<file path="src/rtl/burst_check_pkg.sv">
// Shared types and default sizing for the burst check engine.
package burst_check_pkg;

  localparam int unsigned DATA_W_DEF  = 8;
  localparam int unsigned LEN_W_DEF   = 8;
  localparam int unsigned TIMEOUT_DEF = 16;

  typedef enum logic [1:0] {
    IDLE = 2'd0,
    RUN  = 2'd1,
    DONE = 2'd2
  } state_e;

endpackage

</file>
<file path="src/rtl/burst_idle_timer.sv">
// Saturating count of consecutive beat-less RUN cycles; flags the cycle that reaches TIMEOUT.
module burst_idle_timer #(
  parameter int unsigned TIMEOUT = 16
) (
  input  logic clk,
  input  logic rst_n,
  input  logic clear,
  input  logic tick,
  output logic expired
);

  localparam int unsigned CW = $clog2(TIMEOUT + 1);

  logic [CW-1:0] cnt_q, cnt_d;

  always_comb begin
    cnt_d = cnt_q;
    if (clear) begin
      cnt_d = '0;
    end else if (tick && (cnt_q != CW'(TIMEOUT))) begin
      cnt_d = cnt_q + CW'(1);
    end
  end

  always_ff @(posedge clk or negedge rst_n) begin
    if (!rst_n) begin
      cnt_q <= '0;
    end else begin
      cnt_q <= cnt_d;
    end
  end

  // Flags the threshold in the same cycle so the FSM finishes after exactly TIMEOUT idle cycles.
  assign expired = tick && !clear && (cnt_d == CW'(TIMEOUT));

endmodule

</file>
<file path="src/rtl/burst_check_engine.sv">
// Burst transfer engine: checks a beat stream against an incrementing pattern and
// drives the valid/done/data_ok handshake with a timeout-guaranteed finish.
module burst_check_engine
  import burst_check_pkg::*;
#(
  parameter int unsigned DATA_W  = DATA_W_DEF,
  parameter int unsigned LEN_W   = LEN_W_DEF,
  parameter int unsigned TIMEOUT = TIMEOUT_DEF
) (
  input  logic              clk,
  input  logic              rst_n,
  input  logic              start,
  input  logic [LEN_W-1:0]  len,
  input  logic [DATA_W-1:0] seed,
  input  logic              beat_valid,
  input  logic [DATA_W-1:0] beat_data,
  output logic              valid,
  output logic              done,
  output logic              data_ok,
  output logic              err_mismatch,
  output logic              err_timeout,
  output logic [LEN_W-1:0]  beat_cnt
);

  state_e            state_q, state_d;
  logic              valid_q, valid_d;
  logic              done_q, done_d;
  logic              data_ok_q, data_ok_d;
  logic              err_mm_q, err_mm_d;
  logic              err_to_q, err_to_d;
  logic [LEN_W-1:0]  beat_cnt_q, beat_cnt_d;
  logic [LEN_W-1:0]  len_q, len_d;
  logic [DATA_W-1:0] exp_q, exp_d;

  logic timer_clear;
  logic timer_tick;
  logic timer_expired;

  assign timer_clear = (state_q != RUN) || beat_valid;
  assign timer_tick  = (state_q == RUN) && !beat_valid;

  burst_idle_timer #(
    .TIMEOUT (TIMEOUT)
  ) u_idle_timer (
    .clk     (clk),
    .rst_n   (rst_n),
    .clear   (timer_clear),
    .tick    (timer_tick),
    .expired (timer_expired)
  );

  // Next-state and registered-output logic.
  always_comb begin
    state_d    = state_q;
    valid_d    = valid_q;
    done_d     = 1'b0;
    data_ok_d  = data_ok_q;
    err_mm_d   = err_mm_q;
    err_to_d   = err_to_q;
    beat_cnt_d = beat_cnt_q;
    len_d      = len_q;
    exp_d      = exp_q;

    unique case (state_q)
      IDLE: begin
        valid_d   = 1'b0;
        data_ok_d = 1'b0;
        if (start && (len != '0)) begin
          state_d    = RUN;
          valid_d    = 1'b1;
          data_ok_d  = 1'b1;
          err_mm_d   = 1'b0;
          err_to_d   = 1'b0;
          beat_cnt_d = '0;
          len_d      = len;
          exp_d      = seed;
        end
      end

      RUN: begin
        if (beat_valid) begin
          exp_d      = exp_q + DATA_W'(1);
          beat_cnt_d = beat_cnt_q + LEN_W'(1);
          if (beat_data != exp_q) begin
            data_ok_d = 1'b0;
            err_mm_d  = 1'b1;
          end
          if ((beat_cnt_q + LEN_W'(1)) == len_q) begin
            state_d = DONE;
            done_d  = 1'b1;
          end
        end else if (timer_expired) begin
          state_d   = DONE;
          done_d    = 1'b1;
          data_ok_d = 1'b0;
          err_to_d  = 1'b1;
        end
      end

      DONE: begin
        state_d   = IDLE;
        valid_d   = 1'b0;
        data_ok_d = 1'b0;
      end

      default: begin
        state_d   = IDLE;
        valid_d   = 1'b0;
        data_ok_d = 1'b0;
      end
    endcase
  end

  always_ff @(posedge clk or negedge rst_n) begin
    if (!rst_n) begin
      state_q    <= IDLE;
      valid_q    <= 1'b0;
      done_q     <= 1'b0;
      data_ok_q  <= 1'b0;
      err_mm_q   <= 1'b0;
      err_to_q   <= 1'b0;
      beat_cnt_q <= '0;
      len_q      <= '0;
      exp_q      <= '0;
    end else begin
      state_q    <= state_d;
      valid_q    <= valid_d;
      done_q     <= done_d;
      data_ok_q  <= data_ok_d;
      err_mm_q   <= err_mm_d;
      err_to_q   <= err_to_d;
      beat_cnt_q <= beat_cnt_d;
      len_q      <= len_d;
      exp_q      <= exp_d;
    end
  end

  assign valid        = valid_q;
  assign done         = done_q;
  assign data_ok      = data_ok_q;
  assign err_mismatch = err_mm_q;
  assign err_timeout  = err_to_q;
  assign beat_cnt     = beat_cnt_q;

endmodule

</file>
<file path="config.mk">
export PLATFORM = ihp-sg13g2
export DESIGN_NAME = burst_check_engine
export DESIGN_NICKNAME = d
export VERILOG_FILES = /design/src/rtl/burst_check_pkg.sv /design/src/rtl/burst_idle_timer.sv /design/src/rtl/burst_check_engine.sv
export SDC_FILE = /design/constraint.sdc
export NUM_CORES = 1
export LEC_CHECK = 0
export BUFFER_PORTS_ARGS = -buffer_cell sg13g2_buf_4
export CORE_AREA = 30 30 114 117
export CTS_BUF_LIST = sg13g2_buf_2
export DETAILED_ROUTE_END_ITERATION = 10
export DIE_AREA = 0 0 144 147
export PLACE_DENSITY_LB_ADDON = 0.08
export SKIP_LAST_GASP = 1
export SLEW_MARGIN = 20
export SYNTH_ARGS = -nofsm -noshare
export SYNTH_HDL_FRONTEND = slang
export SYNTH_HIERARCHICAL = 1
export SYNTH_SLANG_ARGS = --single-unit
</file>
<file path="constraint.sdc">
create_clock -name clk -period 2.1 [get_ports clk]
set_input_delay 0.42 -clock clk [delete_from_list [all_inputs] [get_ports clk]]
set_output_delay 0.42 -clock clk [all_outputs]
set_load 0.02 [all_outputs]
</file>
<file path="ihp-sg13g2_excerpts/config.mk">
# From ihp-sg13g2/config.mk (excerpt)
# The design's config.mk overrides what is set with ?=.
export DONT_USE_CELLS += \
sg13g2_lgcp_1 \
sg13g2_sighold \
sg13g2_slgcp_1 \
sg13g2_dfrbp_2
export IO_PLACER_V ?= Metal2
export IO_PLACER_H ?= Metal3
export MIN_ROUTING_LAYER    ?= Metal2
export MAX_ROUTING_LAYER    ?= Metal5
</file>
<file path="ihp-sg13g2_excerpts/tech.lef">
# From ihp-sg13g2/lef/sg13g2_tech.lef (excerpt)
LAYER Metal1
  TYPE ROUTING ;
  DIRECTION HORIZONTAL ;
  PITCH 0.42 ;
  WIDTH 0.16 ;
END Metal1
LAYER Metal2
  TYPE ROUTING ;
  DIRECTION VERTICAL ;
  PITCH 0.48 ;
  WIDTH 0.20 ;
END Metal2
LAYER Metal3
  TYPE ROUTING ;
  DIRECTION HORIZONTAL ;
  PITCH 0.42 ;
  WIDTH 0.20 ;
END Metal3
LAYER Metal4
  TYPE ROUTING ;
  DIRECTION VERTICAL ;
  PITCH 0.48 ;
  WIDTH 0.20 ;
END Metal4
LAYER Metal5
  TYPE ROUTING ;
  DIRECTION HORIZONTAL ;
  PITCH 0.42 ;
  WIDTH 0.20 ;
END Metal5
# From ihp-sg13g2/lef/sg13g2_stdcell.lef (excerpt)
SITE CoreSite
  CLASS CORE ;
  SIZE 0.48 BY 3.78 ;
END CoreSite
</file>
<file path="ihp-sg13g2_excerpts/setRC.tcl">
# From ihp-sg13g2/setRC.tcl (excerpt)
# kohm/um and pF/um, for estimates until the routed wires are extracted.
set_layer_rc -layer Metal2 -resistance 2.53519E-03 -capacitance 1.69121E-04
set_layer_rc -layer Metal3 -resistance 1.54329E-03 -capacitance 1.82832E-04
set_layer_rc -layer Metal4 -resistance 6.31424E-04 -capacitance 1.66454E-04
set_layer_rc -layer Metal5 -resistance 6.84051E-04 -capacitance 8.57431E-05
set_wire_rc -signal -resistance 2.07259E-03 -capacitance 1.73072E-04
set_wire_rc -clock -resistance 2.48603E-03 -capacitance 1.44812E-04
</file>
<file path="ihp-sg13g2_excerpts/cells.lib">
/* Parts of the Liberty data used for synthesis and timing (excerpt, values as in the source).
   Cells: for some kinds of gate, the type with the most instances after synthesis of the first run.
   It also covers part of the worst setup path after synthesis of the first run. Delay tables are
   given for some arcs of that path, cut to the rows and columns near its slews and loads. Of an
   arc's conditions, only those that set its delay on the path are kept. Other cells, attributes and
   tables are omitted. */
/* ihp-sg13g2/lib/sg13g2_stdcell_typ_1p20V_25C.lib */
library (sg13g2_stdcell_typ_1p20V_25C) {
  delay_model : table_lookup;
  capacitive_load_unit (1,pf);
  leakage_power_unit : "1pW";
  time_unit : "1ns";
  voltage_unit : "1V";
  nom_temperature : 25;
  nom_voltage : 1.2;
  operating_conditions (sg13g2_stdcell_typ_1p20V_25C) {
    process : 1;
    temperature : 25;
    voltage : 1.2;
  }
  lu_table_template (TIMING_DELAY_7x7ds1) {
    variable_1 : input_net_transition;
    variable_2 : total_output_net_capacitance;
  }
  cell (sg13g2_a21oi_1) {
    area : 9.072;
    cell_leakage_power : 114.477;
    pin (Y) {
      direction : "output";
      function : "!((A1*A2)+B1)";
    }
    pin (A1) {
      direction : "input";
      capacitance : 0.00301392;
    }
    pin (A2) {
      direction : "input";
      capacitance : 0.00304949;
    }
    pin (B1) {
      direction : "input";
      capacitance : 0.00287829;
    }
  }
  cell (sg13g2_a221oi_1) {
    area : 14.5152;
    pin (Y) {
      direction : "output";
      function : "!((A1*A2)+(B1*B2)+C1)";
      timing () {
        related_pin : "B2";
        timing_sense : negative_unate;
        timing_type : combinational;
        when : "(A1 * !A2 * B1 * !C1)";
        cell_rise (TIMING_DELAY_7x7ds1) {
          index_1 ("0.0186, 0.0966");
          index_2 ("0.001, 0.0234");
          values ( \
            "0.107336, 0.3069", \
            "0.136267, 0.33759" \
          );
        }
      }
    }
    pin (A1) {
      direction : "input";
      capacitance : 0.00296655;
    }
    pin (A2) {
      direction : "input";
      capacitance : 0.00300247;
    }
    pin (B1) {
      direction : "input";
      capacitance : 0.00292453;
    }
    pin (B2) {
      direction : "input";
      capacitance : 0.00302059;
    }
    pin (C1) {
      direction : "input";
      capacitance : 0.0028559;
    }
  }
  cell (sg13g2_and2_1) {
    area : 9.072;
    pin (X) {
      direction : "output";
      function : "(A*B)";
      timing () {
        related_pin : "B";
        timing_sense : positive_unate;
        timing_type : combinational;
        cell_fall (TIMING_DELAY_7x7ds1) {
          index_1 ("0.0186, 0.0966");
          index_2 ("0.001, 0.0234");
          values ( \
            "0.0614448, 0.117965", \
            "0.0973659, 0.155017" \
          );
        }
      }
    }
    pin (A) {
      direction : "input";
      capacitance : 0.00254256;
    }
    pin (B) {
      direction : "input";
      capacitance : 0.00253612;
    }
  }
  cell (sg13g2_dfrbpq_1) {
    area : 48.9888;
    cell_leakage_power : 510.516;
    pin (Q) {
      direction : "output";
      function : "IQ";
      timing () {
        related_pin : "CLK";
        timing_sense : non_unate;
        timing_type : rising_edge;
        cell_rise (TIMING_DELAY_7x7ds1) {
          index_1 ("0.0186, 0.0966");
          index_2 ("0.001, 0.0234");
          values ( \
            "0.156312, 0.221556", \
            "0.193883, 0.259702" \
          );
        }
      }
    }
    pin (CLK) {
      direction : "input";
      capacitance : 0.00276968;
    }
    pin (D) {
      direction : "input";
      capacitance : 0.00141962;
    }
    pin (RESET_B) {
      direction : "input";
      capacitance : 0.00508666;
    }
    ff (IQ,IQN) {
      clear : "RESET_B'";
      clocked_on : "CLK";
      next_state : "D";
    }
  }
  cell (sg13g2_inv_1) {
    area : 5.4432;
    pin (Y) {
      direction : "output";
      function : "!(A)";
      timing () {
        related_pin : "A";
        timing_sense : negative_unate;
        timing_type : combinational;
        cell_rise (TIMING_DELAY_7x7ds1) {
          index_1 ("0.0966, 0.174, 0.3294");
          index_2 ("0.001, 0.0234");
          values ( \
            "0.0398334, 0.127379", \
            "0.0494593, 0.16103", \
            "0.06145, 0.213087" \
          );
        }
      }
    }
    pin (A) {
      direction : "input";
      capacitance : 0.00286745;
    }
  }
  cell (sg13g2_nand2_1) {
    area : 7.2576;
    cell_leakage_power : 81.2456;
    pin (Y) {
      direction : "output";
      function : "!(A*B)";
    }
    pin (A) {
      direction : "input";
      capacitance : 0.00288593;
    }
    pin (B) {
      direction : "input";
      capacitance : 0.00297812;
    }
  }
  cell (sg13g2_nand2b_1) {
    area : 9.072;
    pin (Y) {
      direction : "output";
      function : "!(!A_N*B)";
      timing () {
        related_pin : "B";
        timing_sense : negative_unate;
        timing_type : combinational;
        cell_fall (TIMING_DELAY_7x7ds1) {
          index_1 ("0.0186, 0.0966, 0.174");
          index_2 ("0.001, 0.0234, 0.039");
          values ( \
            "0.0378554, 0.132506, 0.196462", \
            "0.0611691, 0.167966, 0.232847", \
            "0.0754259, 0.198831, 0.266945" \
          );
        }
      }
    }
    pin (A_N) {
      direction : "input";
      capacitance : 0.00224218;
    }
    pin (B) {
      direction : "input";
      capacitance : 0.00302537;
    }
  }
  cell (sg13g2_nor2_1) {
    area : 7.2576;
    cell_leakage_power : 82.9235;
    pin (Y) {
      direction : "output";
      function : "!(A+B)";
    }
    pin (A) {
      direction : "input";
      capacitance : 0.00304068;
    }
    pin (B) {
      direction : "input";
      capacitance : 0.00291906;
    }
  }
  cell (sg13g2_nor2b_1) {
    area : 9.072;
    pin (Y) {
      direction : "output";
      function : "!(A+!B_N)";
      timing () {
        related_pin : "B_N";
        timing_sense : positive_unate;
        timing_type : combinational;
        cell_rise (TIMING_DELAY_7x7ds1) {
          index_1 ("0.0186, 0.0966");
          index_2 ("0.001, 0.0234");
          values ( \
            "0.0718906, 0.203199", \
            "0.105429, 0.236985" \
          );
        }
      }
    }
    pin (A) {
      direction : "input";
      capacitance : 0.00292348;
    }
    pin (B_N) {
      direction : "input";
      capacitance : 0.00226593;
    }
  }
  cell (sg13g2_o21ai_1) {
    area : 9.072;
    cell_leakage_power : 126.64;
    pin (Y) {
      direction : "output";
      function : "!((A1+A2)*B1)";
    }
    pin (A1) {
      direction : "input";
      capacitance : 0.00337155;
    }
    pin (A2) {
      direction : "input";
      capacitance : 0.0033406;
    }
    pin (B1) {
      direction : "input";
      capacitance : 0.00320963;
    }
  }
  cell (sg13g2_or3_1) {
    area : 12.7008;
    pin (X) {
      direction : "output";
      function : "(A+B+C)";
      timing () {
        related_pin : "C";
        timing_sense : positive_unate;
        timing_type : combinational;
        cell_fall (TIMING_DELAY_7x7ds1) {
          index_1 ("0.174, 0.3294");
          index_2 ("0.001, 0.0234");
          values ( \
            "0.164365, 0.241043", \
            "0.199386, 0.278259" \
          );
        }
      }
    }
    pin (A) {
      direction : "input";
      capacitance : 0.00259423;
    }
    pin (B) {
      direction : "input";
      capacitance : 0.00252763;
    }
    pin (C) {
      direction : "input";
      capacitance : 0.00240308;
    }
  }
}
</file>
[Word level (Yosys, flattened, before mapping)]
Cells that the tools add are included.
Word-level totals
  register bits after elaboration: 36
  word-level logic and storage cells: 74
  input port bits: 28
Cells by class
  equal/unequal tests: 14
  add/sub/neg operators: 3
  reduce and logical (&&, ||, !) cells: 17
  muxes and demuxes: 30
Operators with widths (number)
  $mux 8: 4
  $pmux 8 s2: 2
  $add 8x1->8 const B: 2
  $mux 1: 13
  $mux 5: 2
  $eq 8x8->1: 1
  $mux 2: 4
  $ne 2x2->1 const B: 4
  $ne 8x8->1: 1
  $pmux 1 s2: 4
  $reduce_and 4->1: 2
  $reduce_bool 8->1: 1
  $ne 3x2->1 const B: 2
  $reduce_and 3->1: 2
  $add 5x1->5 const B: 1
  $eq 5x5->1 const B: 1
  $logic_and 1x1->1: 5
  $ne 5x5->1 const B: 1
  $ne 2x1->1 const B: 2
  $pmux 2 s2: 1
  $reduce_and 2->1: 2
  $ne 3x3->1 const B: 1
  $eq 2x1->1 const B: 1
  $logic_not 1->1: 2
  other kinds (3): 3

[Logic depth before layout (Yosys ltp)]
Gate-level depths: netlist of the first run.
  depth after elaboration: 10
  gate-level depth with buffers: 10

[By module]
The synthesis of the first run kept the hierarchy.
By module, submodules not included
  burst_check_engine: sequential area each 1518.7 um^2, area an instance 3287.7 um^2, times used 1, cells an instance 199
  burst_idle_timer: sequential area each 244.9 um^2, area an instance 482.6 um^2, times used 1, cells an instance 30

[Worst setup path before layout of the first run]
OpenSTA, ideal clock, no wires.
  path type: register -> register
  from: reg state_q[0]
  to: reg state_q[0]
  path buffers: 1
  cell stages (with the launch flop): 11
  required time: 1.981 ns
  arrival time: 1.556 ns
  path slack: 0.425 ns
  cells stage by stage: dfrbpq_1 nor2b_1 buf_4 nand2b_1 inv_1 nand4_1 or3_1 a221oi_1 nand2b_1 and2_1 a21o_1
RTL lines
  start, declared: RTL line burst_check_engine.sv:25  | state_e state_q, state_d;
  start signal, assigned: RTL line burst_check_engine.sv:126  | state_q <= state_d;
  $ne 2x1->1 *: RTL line burst_check_engine.sv:39  | assign timer_clear = (state_q != RUN) || beat_valid;
  $logic_or 1x1->1 *: RTL line burst_check_engine.sv:39
  via timer_clear: RTL line burst_check_engine.sv:35  | logic timer_clear;
  $mux 5 / $logic_not 1->1 (equally long branches): RTL line burst_idle_timer.sv:18, burst_idle_timer.sv:34
  $eq 5x5->1 / $logic_and 1x1->1 (equally long branches): RTL line burst_idle_timer.sv:34  | assign expired = tick && !clear && (cnt_d == CW'(TIMEOUT));
  $logic_and 1x1->1 *: RTL line burst_idle_timer.sv:34
  via timer_expired: RTL line burst_check_engine.sv:37  | logic timer_expired;
  $ne 3x3->1 (no line) *
  $reduce_and 3->1 (no line) *
The timed path passes the listed nets; every way through them passes the cells marked *.
A chain may end at the register's enable or synchronous reset.

[Worst setup path after layout of the first run]
Same ends and word-level chain as after synthesis.

[Cells and area after synthesis of the first run, for the excerpt's cell types]
Instances and area
  dfrbpq_1: number 36, total area 1763.6 um^2
  a21oi_1: number 29, total area 263.1 um^2
  nand2_1: number 17, total area 123.4 um^2
  o21ai_1: number 15, total area 136.1 um^2
  nor2_1: number 13, total area 94.3 um^2
  nand2b_1: number 11, total area 99.8 um^2
  inv_1: number 11, total area 59.9 um^2
  nor2b_1: number 5, total area 45.4 um^2
  a221oi_1: number 4, total area 58.1 um^2
  and2_1: number 3, total area 27.2 um^2
  or3_1: number 2, total area 25.4 um^2
  other types (18): number 83, total area 1074.1 um^2
  all cells: number 229, total area 3770.3 um^2

[Worst setup path after synthesis of the first run, arc by arc]
OpenSTA, ideal clock, no wires.
Launch
  path type: register -> register
  clock arrival at the launching flip-flop: 0.0000 ns
Arcs
  dfrbpq_1: timing arc CLK -> Q, transitions rise -> rise, input transition 0.0000 ns, fanout 3, load capacitance 0.0075 pF, cell delay 0.1663 ns
  nor2b_1: timing arc B_N -> Y, transitions rise -> rise, input transition 0.0422 ns, fanout 4, load capacitance 0.0127 pF, cell delay 0.1504 ns
  buf_4: timing arc A -> X, transitions rise -> rise, input transition 0.1239 ns, fanout 10, load capacitance 0.0316 pF, cell delay 0.1486 ns
  nand2b_1: timing arc B -> Y, transitions rise -> fall, input transition 0.0519 ns, fanout 7, load capacitance 0.0205 pF, cell delay 0.1347 ns
  inv_1: timing arc A -> Y, transitions fall -> rise, input transition 0.1297 ns, fanout 5, load capacitance 0.0140 pF, cell delay 0.1008 ns
  nand4_1: timing arc A -> Y, transitions rise -> fall, input transition 0.0829 ns, fanout 4, load capacitance 0.0134 pF, cell delay 0.1808 ns
  or3_1: timing arc C -> X, transitions fall -> fall, input transition 0.1842 ns, fanout 2, load capacitance 0.0060 pF, cell delay 0.1837 ns
  a221oi_1: timing arc B2 -> Y, transitions fall -> rise, input transition 0.0461 ns, fanout 2, load capacitance 0.0060 pF, cell delay 0.1619 ns
  nand2b_1: timing arc B -> Y, transitions rise -> fall, input transition 0.1444 ns, fanout 4, load capacitance 0.0117 pF, cell delay 0.1260 ns
  and2_1: timing arc B -> X, transitions fall -> fall, input transition 0.0922 ns, fanout 1, load capacitance 0.0028 pF, cell delay 0.0999 ns
  a21o_1: timing arc A2 -> X, transitions fall -> fall, input transition 0.0224 ns, fanout 1, load capacitance 0.0014 pF, cell delay 0.1033 ns
End of the path
  arrival time: 1.5564 ns
  required time: 1.9811 ns
  path slack: 0.4246 ns

==> qor.yml, run 1 <==
max_cap_viol_count: 0
synth.distinct_cells: 29
cts_resized: 0
p_sw_share_pct: 28.9
rsz0062_at_grt: "false"
drv_fanout: 0
final.setup.worst_slack_ps: 330
drtPass1Iterations: 4
status: "completed"
grt_max_degree: 9
ant_nets: 0
numCtsBuffers: 9
grt_pass1_wl_um: 11700
rows: 22
seq_power_share_pct: 57.1
drive_gt1_share_pct: 18.1
cts_buffer_depth: 2
holdWs_ps: 299
required_ps: 2230
wl_metal2_um: 4190
via_count: 1758
wl_metal3_um: 3140
grt_usage_pct: 4.88
syn_nets: 257
setup_viol: 0
clkLatencyLatePin_ps: 250
syn_avg_cell_area_um2: 16.5
dpl_worst_slack_ps: 219
start_kind: "flop"
synth_seq_cells: 36
fin_area_um2: 4450
slew_headroom_pct: 87.9
finClkSkew_ps: 15.9
postLayoutCoreUtil_pct: 64.1
p_int_uw: 1760
synth_top_area_share_pct: 46.8
core_um2: 6950
portBuffers: 40
antenna_found_initial: 0
cts_hold_buf: 0
globalRoutemetal3Util_pct: 7.64
crit_arrival_ps: 1900
hpwl_um: 5930
metal4_usage_pct: 0
final.min_clock_period_ps: 1770
tritoncts: "done"
combinationalPowerShare_pct: 32.9
die_w_um: 144
initialDrtViolationCount: 121
antenna_cells: 0
cts.htree.levels: 3
dr_wl_metal4_um: 78
grt_pass1_vias: 1835
slew_violations: 0
post-route-period-util_pct: 84.3
grt_use_metal2_pct: 12.4
finalHoldViolations: 0
ys_seq_area_share_pct: 46.8
vias_per_cell: 6.13
critPathKind: "flop to flop"
place_congestion: 0.509
switching_power_uw: 716
tap_cells: 0
max_slew.worst_pin.slew_ps: 303
crit_path_max_fanout: 7
nets: 313
tns_ps: 0
wirelength_um: 7400
endpoint_kind: "flop"
drc_errors: 0
path_clk_slew_ps: 60
start_util_pct: 54.3
clock-sinks: 36
yosysTopAreaCell: "dfrbpq_1"
cellPowerDensity_nw_per_um2: 557
yosysWarnings: 4
ir_drop_v: 0.00362
busiest_layer: "Metal2"
dpl-instance-area_um2: 4350
cts_setup_buffers: 0
fmax_ghz: 0.565
syn_area_um2: 3770
area_delta_synth_final_pct: 18.1
hp-class: "flop to flop"
die_area_um2: 21200
overflow: 0
power.share.clock_pct: 9.9
wl_per_cell_um: 25.8
cts_root_buffer: "buf_2"
die_y_um: 147
yosys-top-cells-area: "dfrbpq_1, a21oi_1, mux2_1"
netlist_instances: 229
ios: 41
p_leak_uw: 0.180
-- sequential cells by signal, summed over array words and instances (netlist names) --
signal / flops
beat_cnt: 8
exp_q: 8
len_q: 8
u_idle_timer/cnt_q: 5
state_q: 2
data_ok: 1
done: 1
err_mismatch: 1
err_timeout: 1
valid: 1
-- cells in the mapped netlist --
| cell type | n |
|---|---|
| xnor2_1 | 7 |
| inv_1 | 11 |
| xor2_1 | 11 |
| nor2b_2 | 1 |
| nand3_1 | 11 |
| or3_1 | 2 |
| nand4_1 | 3 |
| nor4_1 | 3 |
| buf_4 | 2 |
| buf_2 | 3 |
| nand3b_1 | 2 |
| and4_1 | 1 |
| nand2b_1 | 11 |
| and2_1 | 3 |
| o21ai_1 | 15 |
| a21oi_1 | 29 |
| dfrbpq_1 | 36 |
| nand2_1 | 17 |
| or2_1 | 3 |
| nor2b_1 | 5 |
| buf_1 | 3 |
| a21o_1 | 10 |
| and4_2 | 2 |
| nor3_1 | 5 |
| mux2_1 | 12 |
| or4_1 | 3 |
| nor2_1 | 13 |
| a221oi_1 | 4 |
| buf_8 | 1 |
-- logic make-up after synthesis --
group | after synthesis | synth area share [%]
XOR/XNOR | 18 | 6.93
buffers and inverters | 20 | 4.28
AND/OR/NAND/NOR | 85 | 20.7
multiplexers | 12 | 5.77
flip-flops | 36 | 46.8
AO/OA/AOI/OAI | 58 | 15.5
-- per-stage QoR --
step                      instances  power, µW
after floorplan                 229       1990
after detailed placement        274       2250
after global routing            287       2630
after CTS                       287       2490
after global placement          274       2230
final                           287       2480
-- layer usage --
metal	share of wire, %	vias to the layer above
Metal4	1.1	0
Metal1	-	948
Metal2	57	794
Metal5	0	-
Metal3	42	16
-- worst paths after layout --
kind / startpoint / slack, ps / cells after the start / end
setup / recovery: state_q[0]$_DFFE_PN0P_ / 330 / 9 / state_q[0]$_DFFE_PN0P_
hold / removal: err_timeout$_DFFE_PN0P_ / 300 / 2 / err_timeout$_DFFE_PN0P_
setup reg to reg: state_q[0]$_DFFE_PN0P_ / 330 / 9 / state_q[0]$_DFFE_PN0P_
hold reg to reg: err_timeout$_DFFE_PN0P_ / 300 / 2 / err_timeout$_DFFE_PN0P_
max in group asynchronous: rst_n / 1230 / 3 / len_q[0]$_DFFE_PN0P_
min in group asynchronous: rst_n / 360 / 1 / exp_q[5]$_DFFE_PN0P_
-- cell usage in the layout, fill, tap and decap left out, drive strengths merged, types with 5 or more instances in the layout --
cell type,synthesis,layout
nor2,13,13
a21o,10,10
nor3,5,5
dfrbpq,36,36
nor2b,6,6
mux2,12,12
xnor2,7,7
xor2,11,11
nand2b,11,11
nand2,17,17
inv,11,15
buf,9,63
a21oi,29,29
o21ai,15,15
nand3,11,11
-- final cells by class --
cell class / count / area (µm²)
fill: 370 / 2490
multi-input combinational: 173 / 1850
sequential: 36 / 1760
timing repair buffer: 54 / 682
clock buffer: 9 / 81.6
inverter: 11 / 59.9
clock inverter: 4 / 21.8
-- power by group through the flow --
stage / logic [µW] / registers (µW) / clock network (µW)
after floorplan: 563 / 1430 / 0
after global placement: 799 / 1430 / 0
after detailed placement: 819 / 1430 / 0
after CTS: 824 / 1420 / 251
after global routing: 903 / 1450 / 281
final: 817 / 1420 / 246
-- critical path: stages, from the launching register on --
cell and delay (ps):
dfrbpq_1 230, nor2b_1 150, nand2b_1 180, inv_1 130, nand4_1 220, or3_1 200
a221oi_1 180, nand2b_1 150, and2_1 110, a21o_1 110
Power figures use the tool's default switching activity.
==> run 2: changes to the inputs <==
Settings changed: CORE_AREA 30 30 114 117 to 30 30 117 120, DIE_AREA 0 0 144 147 to 0 0 147 150.
Clock period 2.1 ns to 1.4 ns, I/O delays scaled along.
==> run 2 against run 1 <==
Cell count rose by 5.6%. Clock skew fell by 7.9 ps. Power rose by 53%. Clock-buffer cell count did not move. Sequential power rose by 49%. Setup slack got worse by 220 ps. Via count rose by 5.4%. Die area rose by 4.2%. Wire length rose by 4.7%. Clock power rose by 51%. Critical path type unchanged.
==> qor.yml, run 2 (synthesis gave the netlist of run 1 again) <==
status: "completed"
drive_gt1_share_pct: 18.8  # +0.69 points
portBuffers: 40  # unchanged
critPathKind: "flop to flop"
crit_arrival_ps: 1410  # -490 ps
overflow: 0  # unchanged
cts_buffer_depth: 2  # unchanged
die_y_um: 150  # +2.0%
dpl-instance-area_um2: 4450  # +2.2%
drv_fanout: 0  # unchanged
max_slew.worst_pin.slew_ps: 245  # -58.6 ps
slowest_stage: "dfrbpq_1"
start_util_pct: 50.2  # -4.1 points
antenna_cells: 0  # unchanged
cellPowerDensity_nw_per_um2: 825  # +48%
start_kind: "flop"
path_clk_slew_ps: 60  # about the same
fin_cells: 303  # +5.6%
via_count: 1853  # +5.4%
finalHoldViolations: 0  # unchanged
postLayoutCoreUtil_pct: 61.0  # -3.1 points
die_w_um: 147  # +2.1%
final.min_clock_period_ps: 1290  # -477 ps
grt_max_degree: 9  # unchanged
rows: 23  # +4.5%
antenna_found_initial: 0  # unchanged
rsz0062_at_grt: "true"
nFillCells: 420  # +14%
layout_common_cells: "buf_4, dfrbpq_1, a21oi_1"
die_area_um2: 22100  # +4.2%
drc_errors: 0  # unchanged
place_congestion: 0.505  # -0.84%
clkLatencyLatePin_ps: 250  # about the same
ant_nets: 0  # unchanged
p_leak_uw: 0.206  # +14%
core_um2: 7510  # +8.2%
cts.htree.levels: 3  # unchanged
final_common_cell: "buf_4"
vias_per_cell: 6.12  # -0.16%
cts_hold_buf: 0  # unchanged
placed_cells: 286  # +4.4%
grt_pass1_vias: 1932  # +5.3%
initialDrtViolationCount: 92  # -24%
max_stage_delay_ps: 190  # -40 ps
setup_viol: 0  # unchanged
grt_usage_pct: 4.96  # +0.086 points
post-route-period-util_pct: 92.3  # +8.1 points
wl_per_cell_um: 25.6  # -0.87%
numCtsBuffers: 9  # unchanged
hp-class: "input pin to flop"
crit_top_cell: "nand2b_1"
wirelength_um: 7750  # +4.7%
max_cap_viol_count: 0  # unchanged
cts_root_buffer: "buf_2"
critical-path-top-delay-family: "simple AND/OR/NAND/NOR gates"
ir_drop_v: 0.00542  # +50%
clock-sinks: 36  # unchanged
crit_path_cell_trace: "nor2b_2, nand2b_1, inv_2, nand4_1, or3_1, a221oi_1, nand2b_1, buf_2, a21oi_1"
tritoncts: "done"
fin_area_um2: 4580  # +2.9%
area_delta_synth_final_pct: 21.6
required_ps: 1520  # -710 ps
grt_pass1_wl_um: 12100  # +3.1%
fmax_ghz: 0.773  # +37%
crit_path_max_fanout: 3  # -4
slew_headroom_pct: 90.2  # +2.3 points
ios: 41  # unchanged
nets: 329  # +5.1%
finClkSkew_ps: 8.04  # -7.88 ps
hpwl_um: 6060  # +2.2%
tns_ps: 0  # unchanged
tap_cells: 0  # unchanged
endpoint_kind: "flop"
slew_violations: 0  # unchanged
path_buf_inv: 2  # +1
drtPass1Iterations: 6  # +2
run 2: cell types whose count changed in the layout (fill, tap and decap cells not counted), sizes merged:
cell / change
buf: +16
run 2: final cells by class:
cell class	count	area, µm²	area share [%]
multi-input combinational	173	1850	40.4
sequential	36	1760	38.5
timing repair buffer	70	802	17.5
clock buffer	9	81.6	1.78
inverter	11	61.7	1.35
clock inverter	4	21.8	0.475
run 2: worst reg2reg max path, stage by stage, from the launching register on:
cell and delay (ps):
dfrbpq_1 190, nor2b_2 110, nand2b_1 90, inv_2 40, nand4_1 110, or3_1 170, a221oi_1 170, nand2b_1 110
buf_2 110, a21oi_1 70
run 2: where the power goes:
group          switching, µW  internal, µW
clock network            237           135
logic                    634           670
registers                233          1870
total                   1100          2680
run 2: what timing repair did:
action,in CTS,in global routing
hold endpoints to repair,0,0
resized for setup,0,2
setup endpoints to repair,0,4
setup buffers,0,4
run 2: per-layer routing:
layer	wire length [µm]	global-route usage [%]	part of all wire, %	up-vias
Metal3	3320	7.91	43	25
Metal5	0	0	0	-
Metal4	116	0	1.5	0
Metal2	4310	12.5	56	849
Metal1	-	-	-	979
run 2: worst paths after layout:
check	cells past startpoint	start	endpoint	slack, ps
setup / recovery	9	state_q[0]$_DFFE_PN0P_	done$_DFF_PN0_	110
hold / removal	2	len[0]	len_q[0]$_DFFE_PN0P_	220
setup reg to reg	9	state_q[0]$_DFFE_PN0P_	done$_DFF_PN0_	110
hold reg to reg	2	err_timeout$_DFFE_PN0P_	err_timeout$_DFFE_PN0P_	300
max in group asynchronous	2	rst_n	beat_cnt[6]$_DFFE_PN0P_	850
min in group asynchronous	1	rst_n	exp_q[2]$_DFFE_PN0P_	230
run 2: stage by stage:
stage,total power [µW],setup WS [ps],hold WS (ps)
6_report,3780,107,218
3_5_place_dp,3420,40.1,294
5_1_grt,4000,-25.3,176
4_1_cts,3790,80.8,205
3_3_place_gp,3390,69.0,295
2_1_floorplan,3000,-170,280
==> run 3: changes to the inputs <==
Settings changed: CORE_AREA 30 30 117 120 to 18 18 105 108, DIE_AREA 0 0 147 150 to 0 0 123 126.
==> run 3 against run 2 <==
Non-clock buffer count increased by 1. Cell count increased by 0.33%. Via count decreased by 3.0%. Sequential power about the same. Clock-buffer cell count unchanged. Largest cell class unchanged.
==> qor.yml, run 3 (synthesis gave the netlist of run 1 again) <==
p_sw_share_pct: 28.6  # -0.58 points
switching_power_uw: 1070  # -2.9%
worst-r2r-cell-count: 9  # unchanged
grt_pass1_vias: 1844  # -4.6%
initialDrtViolationCount: 75  # -18%
rows: 23  # unchanged
cts_buffer_depth: 2  # unchanged
drive_gt1_share_pct: 19.4  # +0.60 points
max_cap_viol_count: 0  # unchanged
die_area_um2: 15500  # -30%
die_y_um: 126  # -16%
overflow: 0  # unchanged
status: "completed"
finClkSkew_ps: 11.1  # +3.10 ps
p_leak_uw: 0.202  # -1.8%
combinationalPowerShare_pct: 33.6  # -0.9 points
r2r-end: "state_q[1]$_DFFE_PN0P_"
layout_common_cells: "buf_4, dfrbpq_1, a21oi_1"
die_w_um: 123  # -16%
endpoint_kind: "flop"
min_to: "len_q[6]$_DFFE_PN0P_"
clkLatencyLatePin_ps: 250  # about the same
numCtsBuffers: 9  # unchanged
setup_viol: 0  # unchanged
hpwl_um: 5570  # -8.1%
core_um2: 7510  # unchanged
power.share.clock_pct: 9.8  # about the same
grt_max_degree: 9  # unchanged
area_delta_synth_final_pct: 21.9
crit_path_max_fanout: 3  # unchanged
crit_arrival_ps: 1460  # +50 ps
drtPass1Iterations: 4  # -2
clock-sinks: 36  # unchanged
start_util_pct: 50.2  # unchanged
max_slew.worst_pin.slew_ps: 224  # -21.1 ps
ir_drop_v: 0.00693  # +28%
via_count: 1798  # -3.0%
place_congestion: 0.486  # -3.7%
cts.htree.levels: 3  # unchanged
final.min_clock_period_ps: 1350  # +52.7 ps
hp-start: "len[6]"
p_int_uw: 2670  # -0.14%
nets: 330  # +0.30%
drv_fanout: 0  # unchanged
hold_depth: 2  # unchanged
critPathKind: "flop to flop"
start_kind: "flop"
tap_cells: 0  # unchanged
rsz0062_at_grt: "true"
dpl_worst_slack_ps: 9.89  # -30.2 ps
postLayoutCoreUtil_pct: 61.2  # +0.17 points
wirelength_um: 7160  # -7.5%
slew_violations: 0  # unchanged
fmax_ghz: 0.743  # -3.9%
drc_errors: 0  # unchanged
vias_per_cell: 5.91  # -3.3%
post-route-period-util_pct: 96.1  # +3.8 points
antenna_found_initial: 0  # unchanged
portBuffers: 40  # unchanged
r2r_slack_ps: 50  # -50 ps
finalHoldViolations: 0  # unchanged
seq_power_share_pct: 56.6  # +0.9 points
path_clk_slew_ps: 60  # about the same
cts_hold_buf: 0  # unchanged
ios: 41  # unchanged
slew_headroom_pct: 91.1  # +0.84 points
grt_usage_pct: 6.70  # +1.7 points
hp-class: "input pin to flop"
nFillCells: 424  # +0.95%
cellPowerDensity_nw_per_um2: 815  # -1.2%
cts_root_buffer: "buf_2"
wl_per_cell_um: 23.6  # -7.8%
required_ps: 1520  # about the same
r2r_start: "state_q[0]$_DFFE_PN0P_"
tritoncts: "done"
grt_pass1_wl_um: 11600  # -4.5%
antenna_cells: 0  # unchanged
final_common_cell: "buf_4"
ant_nets: 0  # unchanged
fin_total_pwr_uw: 3750  # -0.95%
final.setup.worst_slack_ps: 54.4  # -52.7 ps
==> run 3: cell type report <==
type	count	area (µm²)	area share, %
multi-input combinational	173	1850	40.3
sequential	36	1760	38.4
timing repair buffer	71	813	17.7
clock buffer	9	81.6	1.78
inverter	11	61.7	1.34
clock inverter	4	21.8	0.474
==> run 3: through the flow <==
stage	hold WS, ps	TNS [ps]	instances	cell area (µm²)
finish	217	0	304	4600
global placement	296	0	287	4460
detailed placement	298	0	287	4460
CTS	199	0	300	4560
floorplan	280	-444	229	3780
global route	177	-225	304	4600
==> run 3: how the worst max path moves through the flow <==
stage                                 from                       to  slack, ps
floorplan           state_q[0]$_DFFE_PN0P_   state_q[0]$_DFFE_PN0P_       -170
global placement                beat_valid  err_timeout$_DFFE_PN0P_         50
detailed placement              beat_valid   state_q[1]$_DFFE_PN0P_         10
CTS                 state_q[0]$_DFFE_PN0P_   state_q[1]$_DFFE_PN0P_         70
global route        state_q[0]$_DFFE_PN0P_      data_ok$_DFFE_PN0P_        -50
finish              state_q[0]$_DFFE_PN0P_   state_q[1]$_DFFE_PN0P_         50
==> run 3: repair_timing <==
item | in CTS | in global routing
endpoints found under the hold margin | 0 | 0
setup buffers | 0 | 4
setup endpoints to repair | 0 | 4
gates resized for setup | 0 | 2
==> run 3: per-layer routing <==
metal / global-route usage (%) / vias up / routed length [µm]
Metal5: 0 / - / 0
Metal4: 0 / 0 / 159
Metal3: 10.2 / 25 / 3070
Metal2: 17.7 / 796 / 3930
Metal1: - / 977 / -
==> run 3: worst max-delay path, stage by stage, from the launching register on <==
cell	delay (ps)
dfrbpq_1	200
nor2b_2	110
nand2b_1	100
inv_2	40
nand4_1	130
or3_1	170
a221oi_1	180
nand2b_1	100
buf_2	100
a21oi_1	80
==> run 3: power by group through the flow <==
| stage | sequential (µW) | combinational (µW) | clock (µW) |
|---|---|---|---|
| after floorplan | 2150 | 856 | 0 |
| after global placement | 2140 | 1240 | 0 |
| after detailed placement | 2140 | 1260 | 0 |
| after CTS | 2120 | 1260 | 384 |
| after global routing | 2160 | 1400 | 425 |
| final | 2120 | 1260 | 367 |
